<file path="config.mk">
export PLATFORM = ihp-sg13g2
export DESIGN_NAME = clk_converter
export DESIGN_NICKNAME = d
export VERILOG_FILES = /design/src/rtl/clk_converter.sv
export SDC_FILE = /design/constraint.sdc
export NUM_CORES = 1
export LEC_CHECK = 0
export ABC_AREA = 1
export CORE_MARGIN = 20
export CORE_UTILIZATION = 25
export DETAILED_ROUTE_END_ITERATION = 16
export DONT_BUFFER_PORTS = 1
export HOLD_SLACK_MARGIN = 0.02
export PLACE_DENSITY = 0.47
export REMOVE_ABC_BUFFERS = 1
export SETUP_SLACK_MARGIN = 0.15
export SYNTH_ARGS = -nofsm -noshare
export SYNTH_HDL_FRONTEND = slang
export SYNTH_SLANG_ARGS = --single-unit
export TNS_END_PERCENT = 1
</file>
<file path="constraint.sdc">
create_clock -name CLK -period 2.5 [get_ports CLK]
set_clock_uncertainty 0.05 [all_clocks]
set_input_delay 0.75 -clock CLK [delete_from_list [all_inputs] [get_ports CLK]]
set_output_delay 0.75 -clock CLK [all_outputs]
set_load 0.005 [all_outputs]
</file>
<file path="src/rtl/clk_converter.sv">
// clk_converter: divides CLK into clk_out with a (size+1)-cycle half period.
// size is re-sampled every cycle; the >= compare lets a lowered size end the phase at once.
module clk_converter #(
    parameter int WIDTH = 27
) (
    input  logic             CLK,
    input  logic             RESET,
    input  logic [WIDTH-1:0] size,
    output logic             clk_out
);
    logic [WIDTH-1:0] cnt_q = '0;
    logic [WIDTH-1:0] cnt_d;
    logic             clk_out_q = 1'b0;
    logic             clk_out_d;
    logic             wrap;
    always_comb begin
        wrap      = cnt_q >= size;
        cnt_d     = wrap ? '0 : cnt_q + 1'b1;
        clk_out_d = wrap ? ~clk_out_q : clk_out_q;
    end
    always_ff @(posedge CLK) begin
        if (RESET) begin
            cnt_q     <= '0;
            clk_out_q <= 1'b0;
        end else begin
            cnt_q     <= cnt_d;
            clk_out_q <= clk_out_d;
        end
    end
    assign clk_out = clk_out_q;
endmodule

</file>
==> results.md, run 1 <==
* Setup TNS Final at 0 ns
* Cells after Synth at 248
* Initial DRC Count at 62
* Final min period at 2.16 ns
* Worst R2R Path Depth at 10
* Clk Latency, worst-skew pair at 0.20 ns
* Mux cell area share after synthesis at 0%
* Final setup fails at 0
* Clock-pin slew on the worst setup and hold paths at 0.05 ns
* Status: finished, final reports clean
* Ys Warns at 1
* CTS Buf Count at 5
* DPL Wire Length at 4700 µm
* Leakage at between 500 and 600 nW
* Max-fanout violation count at 0
* # port buffers at 0
* Largest family of logic cells by synthesized area: simple AND/OR/NAND/NOR gates
* Fin crit share at 86.2%
* PwrDens at 232 nW/µm²
* Final worst slack at 0.345 ns
* Worst hold path depth at 2
* Commonest non-fill, non-tap cell in the layout: inv_1
* Core area at approximately 12000 µm²
* Antenna viol nets, final at 0
* Crit path max fanout at 8
* Routed len/inst at 19.9 µm
* Hold Path Sink: cnt_q[15]
* Worst Hold Launch: cnt_q[15]
* GRT Resource Usage Total at 3.40%
* TritonCTS clock tree: built
* Gr ovfl total at 0
* Row count at 29
* Maximum VDD drop at 0.00153 V
* Die ar. at 23400 µm²
* Synth Cell Area at between 3000 and 4000 µm²
* WL final at ~5600 µm
* Hold WC Path Type: flip-flop to flip-flop
* Post-synthesis xor/xnor area fraction at about 1.8%
* R2R setup slack at between 0.4 and 0.5 ns
* Post-CTS Hold Buffers at 0
* Register area at 1370 µm²
* Initial core utilization at between 20% and 30%
* Die height at 153 µm
* Area fraction in compound gates after synthesis at 9.18%
* Initial antenna violation count at 0
* Most frequent cells in the layout: inv_1 (55), nor2_1 (39), nor3_1 (28), dfrbpq_1 (28), tiehi (28)
* Post-synthesis simple-gate area fraction at 34.9%
* Critical Path Source Type: input pin
* Ports at 30
* # DRC at 0
* #FFs+latches synth at 28
* Fillers at slightly below 900
* Fin. max-slew vios at 0
* Routability cong. at 0.483
* Via count at roughly 1500
* Worst path arrival time at about 2.2 ns
* Slew headroom at a little over 90%
* Vias per inst at 5.30
* Tightest Pin Transition at 0.205 ns
* Crit end category: flip-flop
* Metal4 GRT Util at 0%
* Clock Path Buffers at 2
* Die Wd at 153 µm
* Number of well taps at 0
* Clock sinks at 28
* Final hold vios at 0
* Vias in the first global route at around 1600
* H-tree depth at 2
* Post-CTS setup buffers at 0
* R2r endpoint: cnt_q[26]
* Drt first pass iters at 4
* Reg-to-Reg Start: cnt_q[2]
* Final net count at 312
* Syn avg cell area at 12.9 µm²
* Multi-input logic area at 1470 µm²
* Unique masters post-synth at 23
* First-pass GRT wire length at 8970 µm
* Worst path required time at 2.51 ns
* Post-CTS sizing at 0
* Layout cell share with drive strength beyond 1 at 6.05%
* Antenna Cells at 0
* Largest net degree at the start of global routing at 9
* Area Overhead vs Synth at 8.68%
* Max Cap Violations at 0
* Critical setup path kind: input pin to flip-flop
* Metal2 usage at under 10%
* Pre-CTS WS at 0.130 ns
* WHS at 0.252 ns
* RSZ-0062 raised after global routing: false
* Max Freq at 0.464 GHz
* Post-synthesis sequential area ratio at 42.9%
* Metal3 usage at 5.81%
* Global route hottest layer: Metal2
* Root Driver: buf_4
## worst max-delay path: stages
cell      delay [ns]
nand2b_1        0.06
nand2_1         0.06
o21ai_1         0.10
nand2_1         0.06
o21ai_1         0.04
nand2_1         0.06
nand2_1         0.04
nand2_1         0.05
nand2_1         0.04
nand2_1         0.05
nand2_1         0.04
nand2_1         0.05
nand2_1         0.04
nand2b_1        0.06
nand2_1         0.04
nand2_1         0.07
nor2_1          0.13
inv_1           0.15
buf_1           0.17
nor3_1          0.11
## area by class of cell
type / instances / share of cell area, %
Sequential cell: 28 / 39.5
Multi-Input combinational cell: 160 / 42.3
Clock buffer: 5 / 2.09
Timing Repair Buffer: 3 / 0.678
Tie cell: 28 / 5.85
Inverter: 57 / 9.66
## worst max-delay path by stage
stage / slack, ns / from / depth (start not counted) / end
after floorplan: 0.39 / size[1] / 19 / cnt_q[10]
after global placement: 0.19 / size[1] / 20 / cnt_q[18]
after detailed placement: 0.13 / size[1] / 20 / cnt_q[15]
after CTS: 0.33 / size[1] / 20 / cnt_q[18]
after global routing: 0.17 / size[1] / 20 / cnt_q[18]
final: 0.34 / size[1] / 20 / cnt_q[18]
## per-stage QoR
stage                     power, mW  instance area, µm²  utilization (%)  cells
after global placement        0.649                3400             27.5    276
after detailed placement      0.649                3400             27.5    276
after CTS                     0.818                3480             28.1    281
after floorplan               0.643                3380                -    273
final                         0.807                3480             28.1    281
after global routing          0.840                3480             28.1    281
## state kept, by name (all words and copies together), names as in the netlist
register and cells:
cnt_q 27, clk_out 1
## synth_stat cells (all sizes together)
master   n  area, µm²
dfrbpq  28       1370
a21oi    9       81.6
nand2   26        192
tiehi    1       7.26
nand4    9       98.0
nor2b    4       36.3
a21o     1       12.7
nor2    39        283
nor4     1       10.9
xnor2    4       58.1
inv     57        336
nor3    36        385
nand2b   7       63.5
nand3    3       27.2
a22oi   12        130
and2     1       9.07
o21ai    6       54.4
a221oi   1       14.5
nand3b   1       12.7
buf      2       14.5
## cells by family (layout without fill, tap and decap cells)
group | count (synthesis) | after routing
xor+xnor | 4 | 4
compound gates | 29 | 29
buf+inv | 59 | 65
other cells | 1 | 28
flops | 28 | 28
simple gates | 127 | 127
## layer usage
metal / routed length, µm / share of wire (%)
Metal2: 3000 / 54
Metal3: 2560 / 46
Metal4: 26 / 0.47
Metal5: 0 / 0
## power breakdown
| group | internal (mW) | switching [mW] | total [mW] |
|---|---|---|---|
| logic | 0.0110 | 0.0191 | 0.0301 |
| registers | 0.607 | 0.00331 | 0.610 |
| clock network | 0.0741 | 0.0923 | 0.167 |
No activity file was read; power rests on OpenSTA's default activity.
==> run 2, diff against run 1 <==
--- a/config.mk
+++ b/config.mk
@@ -6,12 +6,16 @@
 export NUM_CORES = 1
 export LEC_CHECK = 0
 export ABC_AREA = 1
+export CELL_PAD_IN_SITES_DETAIL_PLACEMENT = 0
+export CELL_PAD_IN_SITES_GLOBAL_PLACEMENT = 1
+export CORE_ASPECT_RATIO = 0.8
 export CORE_MARGIN = 20
 export CORE_UTILIZATION = 25
 export DETAILED_ROUTE_END_ITERATION = 16
 export DONT_BUFFER_PORTS = 1
 export HOLD_SLACK_MARGIN = 0.02
-export PLACE_DENSITY = 0.47
+export MAX_ROUTING_LAYER = Metal4
+export PLACE_DENSITY = 0.56
 export REMOVE_ABC_BUFFERS = 1
 export SETUP_SLACK_MARGIN = 0.15
 export SYNTH_ARGS = -nofsm -noshare
==> run 2 against run 1 <==
Compared with the run above: utilization about the same; global-route usage up 1.6 points; first-iteration DRC count is 63% lower; critical path depth unchanged; wire length up 5.5%; via count increased by 0.87%; cell count up 0.71%; sequential cell count is the same; clock power is essentially flat; largest cell class unchanged.
==> results.md, run 2 (synthesis results as in run 1) <==
* Antenna viol nets, final at 0
* Largest net degree at the start of global routing at 9
* Worst path required time at 2.51 ns
* RSZ-0062 raised after global routing: true
* Initial core utilization at 25.8%
* Final net count at 314
* Max-fanout violation count at 0
* Final hold vios at 0
* Die Wd at ~170 µm
* Slew headroom at approximately 92%
* Core area at 12400 µm²
* Crit path max fanout at 6
* Utilization after layout at about 28%
* # port buffers at 0
* Clock sinks at 28
* Routed len/inst at 20.8 µm
* Initial antenna violation count at 0
* Crit end category: flip-flop
* Commonest non-fill, non-tap cell in the layout: inv_1
* Routability cong. at 0.606
* Clock Path Buffers at 2
* Placed Cells at 277
* WHS at between 0.2 and 0.25 ns
* Die ar. at between 20000 and 25000 µm²
* Drt first pass iters at 5
* Area Overhead vs Synth at 9.19%
* DR top layer: Metal4
* Cell Count, Final, Fillers Out at 283
* Antenna Cells at 0
* Metal3 WL at 3130 µm
* Hold WC Path Type: flip-flop to flip-flop
* WL final at 5890 µm
* Gr ovfl total at 0
* Status: finished, final reports clean
* Root Driver: buf_4
* Wl on Metal2 at ~2700 µm
* Maximum VDD drop at 0.00187 V
* TritonCTS clock tree: built
* Vias in the first global route at 1685
* H-tree depth at 2
* Die height at about 140 µm
* Worst path arrival time at 2.13 ns
* Tightest Pin Transition at 0.207 ns
* Max Cap Violations at 0
* Fin. max-slew vios at 0
* Leakage at 556 nW
* Largest register by flop count: cnt_q
* CTS Buf Count at 5
* Final setup fails at 0
* Row count at 26
* Max Freq at 0.473 GHz
* Ports at 30
* Most frequent cells in the layout: inv_1 (55), nor2_1 (39), nor3_1 (28), dfrbpq_1 (28), tiehi (28)
* # DRC at 0
* Clock-pin slew on the worst setup and hold paths at 0.05 ns
* Clk Latency, worst-skew pair at 0.19 ns
* Vias per inst at 5.30
* GRT Resource Usage Total at 4.96%
* Critical Path Source Type: input pin
* PwrDens at 232 nW/µm²
* DPL Wire Length at roughly 5000 µm
* Final min period at 2.12 ns
* WL Metal4 at 21 µm
* Critical setup path kind: input pin to flip-flop
* First-pass GRT wire length at 9400 µm
* Initial DRC Count at 23
* Setup TNS Final at 0 ns
* Fin crit share at around 85%
* Post-CTS Hold Buffers at 0
* Number of well taps at 0
* Max reg flops at 27
* Via count at 1501
* Layout cell share with drive strength beyond 1 at between 6 and 7%
## run 2: cell count changes in the layout (fill, tap and decap cells not counted)
cell	change
buf_1	+1
buf_2	+1
## run 2: through the flow
step / setup WS (ns) / instance area (µm²) / power (mW)
after global routing: 0.130 / 3490 / 0.841
after CTS: 0.298 / 3480 / 0.821
final: 0.384 / 3490 / 0.811
after detailed placement: 0.0915 / 3410 / 0.649
after floorplan: 0.390 / 3380 / 0.643
after global placement: 0.166 / 3410 / 0.649
## run 2: worst max-delay path: stages
cell and delay [ns]:
nand2b_1 0.05, nand2_1 0.06, o21ai_1 0.10, nand2_1 0.06
o21ai_1 0.04, nand2_1 0.06, nand2_1 0.04, nand2_1 0.04
nand2_1 0.05, nand2_1 0.05, nand2_1 0.04, nand2_1 0.05
nand2_1 0.04, nand2b_1 0.06, nand2_1 0.04, nand2_1 0.08
nor2_1 0.13, inv_1 0.13, buf_1 0.16, nor3_1 0.10
## run 2: power breakdown
group | total [mW] | switching, mW | internal, mW
logic | 0.0308 | 0.0196 | 0.0112
registers | 0.610 | 0.00330 | 0.607
clock network | 0.170 | 0.0955 | 0.0742
## run 2: path summary, 6_finish.rpt
| path | cells past startpoint | endpoint | slack, ns | from |
|---|---|---|---|---|
| setup / recovery | 20 | cnt_q[20] | 0.38 | size[1] |
| setup reg to reg | 12 | cnt_q[24] | 0.41 | cnt_q[2] |
| hold / removal | 2 | cnt_q[15] | 0.25 | cnt_q[15] |
| hold reg to reg | 2 | cnt_q[15] | 0.25 | cnt_q[15] |
## run 2: final cells by class
cell class / count / area [µm²]
Inverter: 57 / 336
Fill cell: 885 / 8910
Multi-Input combinational cell: 160 / 1470
Tie cell: 28 / 203
Clock buffer: 5 / 72.6
Sequential cell: 28 / 1370
Timing Repair Buffer: 5 / 39.9
## run 2: layer usage
| metal | GRT usage [%] | vias to the layer above |
|---|---|---|
| Metal1 | - | 863 |
| Metal2 | 7.24 | 633 |
| Metal3 | 6.93 | 5 |
| Metal4 | 0 | 0 |
| Metal5 | - | - |
## run 2: what timing repair did
item                                    CTS  global route
resized for setup                         0             2
setup buffers                             0             1
endpoints found under the setup margin    0            17
==> run 3, diff against run 2 <==
--- a/config.mk
+++ b/config.mk
@@ -15,7 +15,7 @@
 export DONT_BUFFER_PORTS = 1
 export HOLD_SLACK_MARGIN = 0.02
 export MAX_ROUTING_LAYER = Metal4
-export PLACE_DENSITY = 0.56
+export PLACE_DENSITY = 0.58
 export REMOVE_ABC_BUFFERS = 1
 export SETUP_SLACK_MARGIN = 0.15
 export SYNTH_ARGS = -nofsm -noshare
==> constraint.sdc (replaced) <==
create_clock -name CLK -period 1.74 [get_ports CLK]
set_clock_uncertainty 0.05 [all_clocks]
set_input_delay 0.522 -clock CLK [delete_from_list [all_inputs] [get_ports CLK]]
set_output_delay 0.522 -clock CLK [all_outputs]
set_load 0.005 [all_outputs]
==> run 3 against run 2 <==
Compared with the run above: the run now ends with negative setup slack unresolved; clock power rose by 44%; sequential power grew 44%; first-iteration DRC count increased to 4.0 times the previous value; non-clock buffer count increased by 60; worst hold slack better by 0.026 ns; cell area rose by 16%; largest cell class unchanged; largest power group unchanged.
==> results.md, run 3 (synthesis results as in run 1) <==
* Hold WC Path Type: flip-flop to flip-flop
* Final min period at 1.84 ns
* Via count at 1693
* Status: finished, violations left
* DPL Wire Length at 5210 µm
* # port buffers at 0
* Initial DRC Count at 92
* Clock power frac at 20.8%
* Number of well taps at 0
* Routed len/inst at 18.9 µm
* Pre-CTS WS at -0.257 ns
* Sw Pwr at approximately 0.17 mW
* First-pass GRT wire length at around 11000 µm
* Maximum VDD drop at 0.00681 V
* Crit path max fanout at 4
* Max Freq at 0.544 GHz
* Post-route cell area at ~4000 µm²
* Final hold vios at 0
* Layout cell share with drive strength beyond 1 at 12.2%
* Fin. max-slew vios at 0
* Routability cong. at 0.609
* Final net count at 374
* Largest register by flop count: cnt_q
* Area Overhead vs Synth at 26.9%
* Core area at 12400 µm²
* Worst R2R Path Depth at 21
* Slew headroom at 91.8%
* Most frequent cells in the layout: buf_1 (61), inv_1 (51), nor2_1 (36), tiehi (28), dfrbpq_1 (24)
* Die Wd at between 150 and 200 µm
* Crit path from: cnt_q[2]
* Vias in the first global route at 1851
* Setup TNS Final at -0.333 ns
* Fillers at 855
* Internal at 1.00 mW
* Worst path arrival time at 1.86 ns
* H-tree depth at 2
* Ports at 30
* Fin crit share at 106%
* Final worst slack at -0.0989 ns
* Leakage at 529 nW
* Initial antenna violation count at 0
* Vias per inst at 4.94
* Combinational fraction of design power at under 10%
* Crit end category: flip-flop
* Total power at approximately 1.2 mW
* PwrDens at between 200 and 300 nW/µm²
* Sequential Power Share at between 70 and 80%
* Worst path required time at about 1.8 ns
* Critical setup path kind: flip-flop to flip-flop
* Failing checks: negative setup slack
* Tightest Pin Transition at 0.204 ns
* Clk Latency, worst-skew pair at roughly 0.20 ns
* RSZ-0062 raised after global routing: true
* WL final at approximately 6500 µm
* Post-DP Area at 3710 µm²
* Final setup fails at 7
* Clock Path Buffers at 2
* Worst hold path depth at 2
* Clock sinks at 28
* Worst Hold Launch: cnt_q[15]
* Row count at 26
* # DRC at 0
* Largest net degree at the start of global routing at 9
* Critical Path Source Type: flip-flop
* TritonCTS clock tree: built
* Antenna Cells at 0
* R2R setup slack at -0.1 ns
* Reg-to-Reg Start: cnt_q[2]
* Sw Share at 14.8%
* Die ar. at 23500 µm²
* Clock-pin slew on the worst setup and hold paths at 0.05 ns
* Die height at 141 µm
* Drt first pass iters at 4
* Max-fanout violation count at 0
* Antenna viol nets, final at 0
* Commonest non-fill, non-tap cell in the layout: buf_1
* Gr ovfl total at 0
* CTS Buf Count at 5
* Initial core utilization at 25.8%
* Root Driver: buf_4
* Max Cap Violations at 0
* Max reg flops at 27
* GRT Resource Usage Total at 5.52%
==> run 3: changes by cell type in the layout (fill, tap and decap cells not counted), moves of 2 or more <==
| cell | delta |
|---|---|
| inv_1 | -4 |
| buf_4 | +2 |
| nor3_1 | -9 |
| nand2_1 | -2 |
| inv_2 | +3 |
| nor3_2 | +9 |
| dfrbpq_1 | -4 |
| dfrbpq_2 | +4 |
| nor2_1 | -3 |
| buf_1 | +58 |
| nand2_2 | +2 |
| nor2_2 | +3 |
==> run 3: cell type report <==
| class | instances | area [µm²] | area share [%] |
|---|---|---|---|
| Clock buffer | 5 | 72.6 | 1.79 |
| Inverter | 57 | 347 | 8.54 |
| Multi-Input combinational cell | 160 | 1550 | 38.3 |
| Sequential cell | 28 | 1380 | 34.0 |
| Tie cell | 28 | 203 | 5.01 |
| Timing Repair Buffer | 65 | 504 | 12.4 |
==> run 3: power by group through the flow <==
stage / Clock (mW) / Sequential [mW] / Combinational [mW]
after CTS: 0.262 / 0.875 / 0.0566
after floorplan: 0 / 0.889 / 0.0350
final: 0.245 / 0.877 / 0.0577
after detailed placement: 0 / 0.889 / 0.0533
after global routing: 0.286 / 0.875 / 0.0659
after global placement: 0 / 0.889 / 0.0531
==> run 3: repair_timing <==
item                       CTS  global route
hold buffers                 0             0
pin swaps                   12             7
setup endpoints to repair   27            28
resized for setup           16             9
setup buffers               20             2
==> run 3: layer usage <==
metal	global-route usage, %	wire length (µm)
Metal2	8.86	3230
Metal4	0	57
Metal3	7.13	3190
Metal5	-	0
==> run 3: path summary, 6_finish.rpt <==
path	to
max	cnt_q[7]
min	cnt_q[15]
max reg2reg	cnt_q[7]
min reg2reg	cnt_q[15]
==> run 3: worst max-delay path, stage by stage (launching register included) <==
cell,delay (ns)
dfrbpq_2,0.23
inv_8,0.03
nor3_2,0.10
nand4_1,0.17
buf_1,0.11
buf_1,0.06
buf_1,0.06
buf_1,0.06
buf_1,0.06
buf_1,0.06
buf_1,0.06
buf_1,0.06
buf_1,0.06
buf_1,0.06
buf_1,0.06
buf_1,0.06
buf_1,0.06
buf_1,0.06
buf_1,0.07
inv_2,0.03
nor2_1,0.03
nor3_1,0.07
==> run 3: metrics by stage <==
stage                     cells  hold WS [ns]  util, %
after CTS                   341         0.264     32.2
after detailed placement    316         0.249     29.9
after global routing        343         0.292     32.7
final                       343         0.276     32.7
after floorplan             273         0.220        -
after global placement      316         0.253     29.9
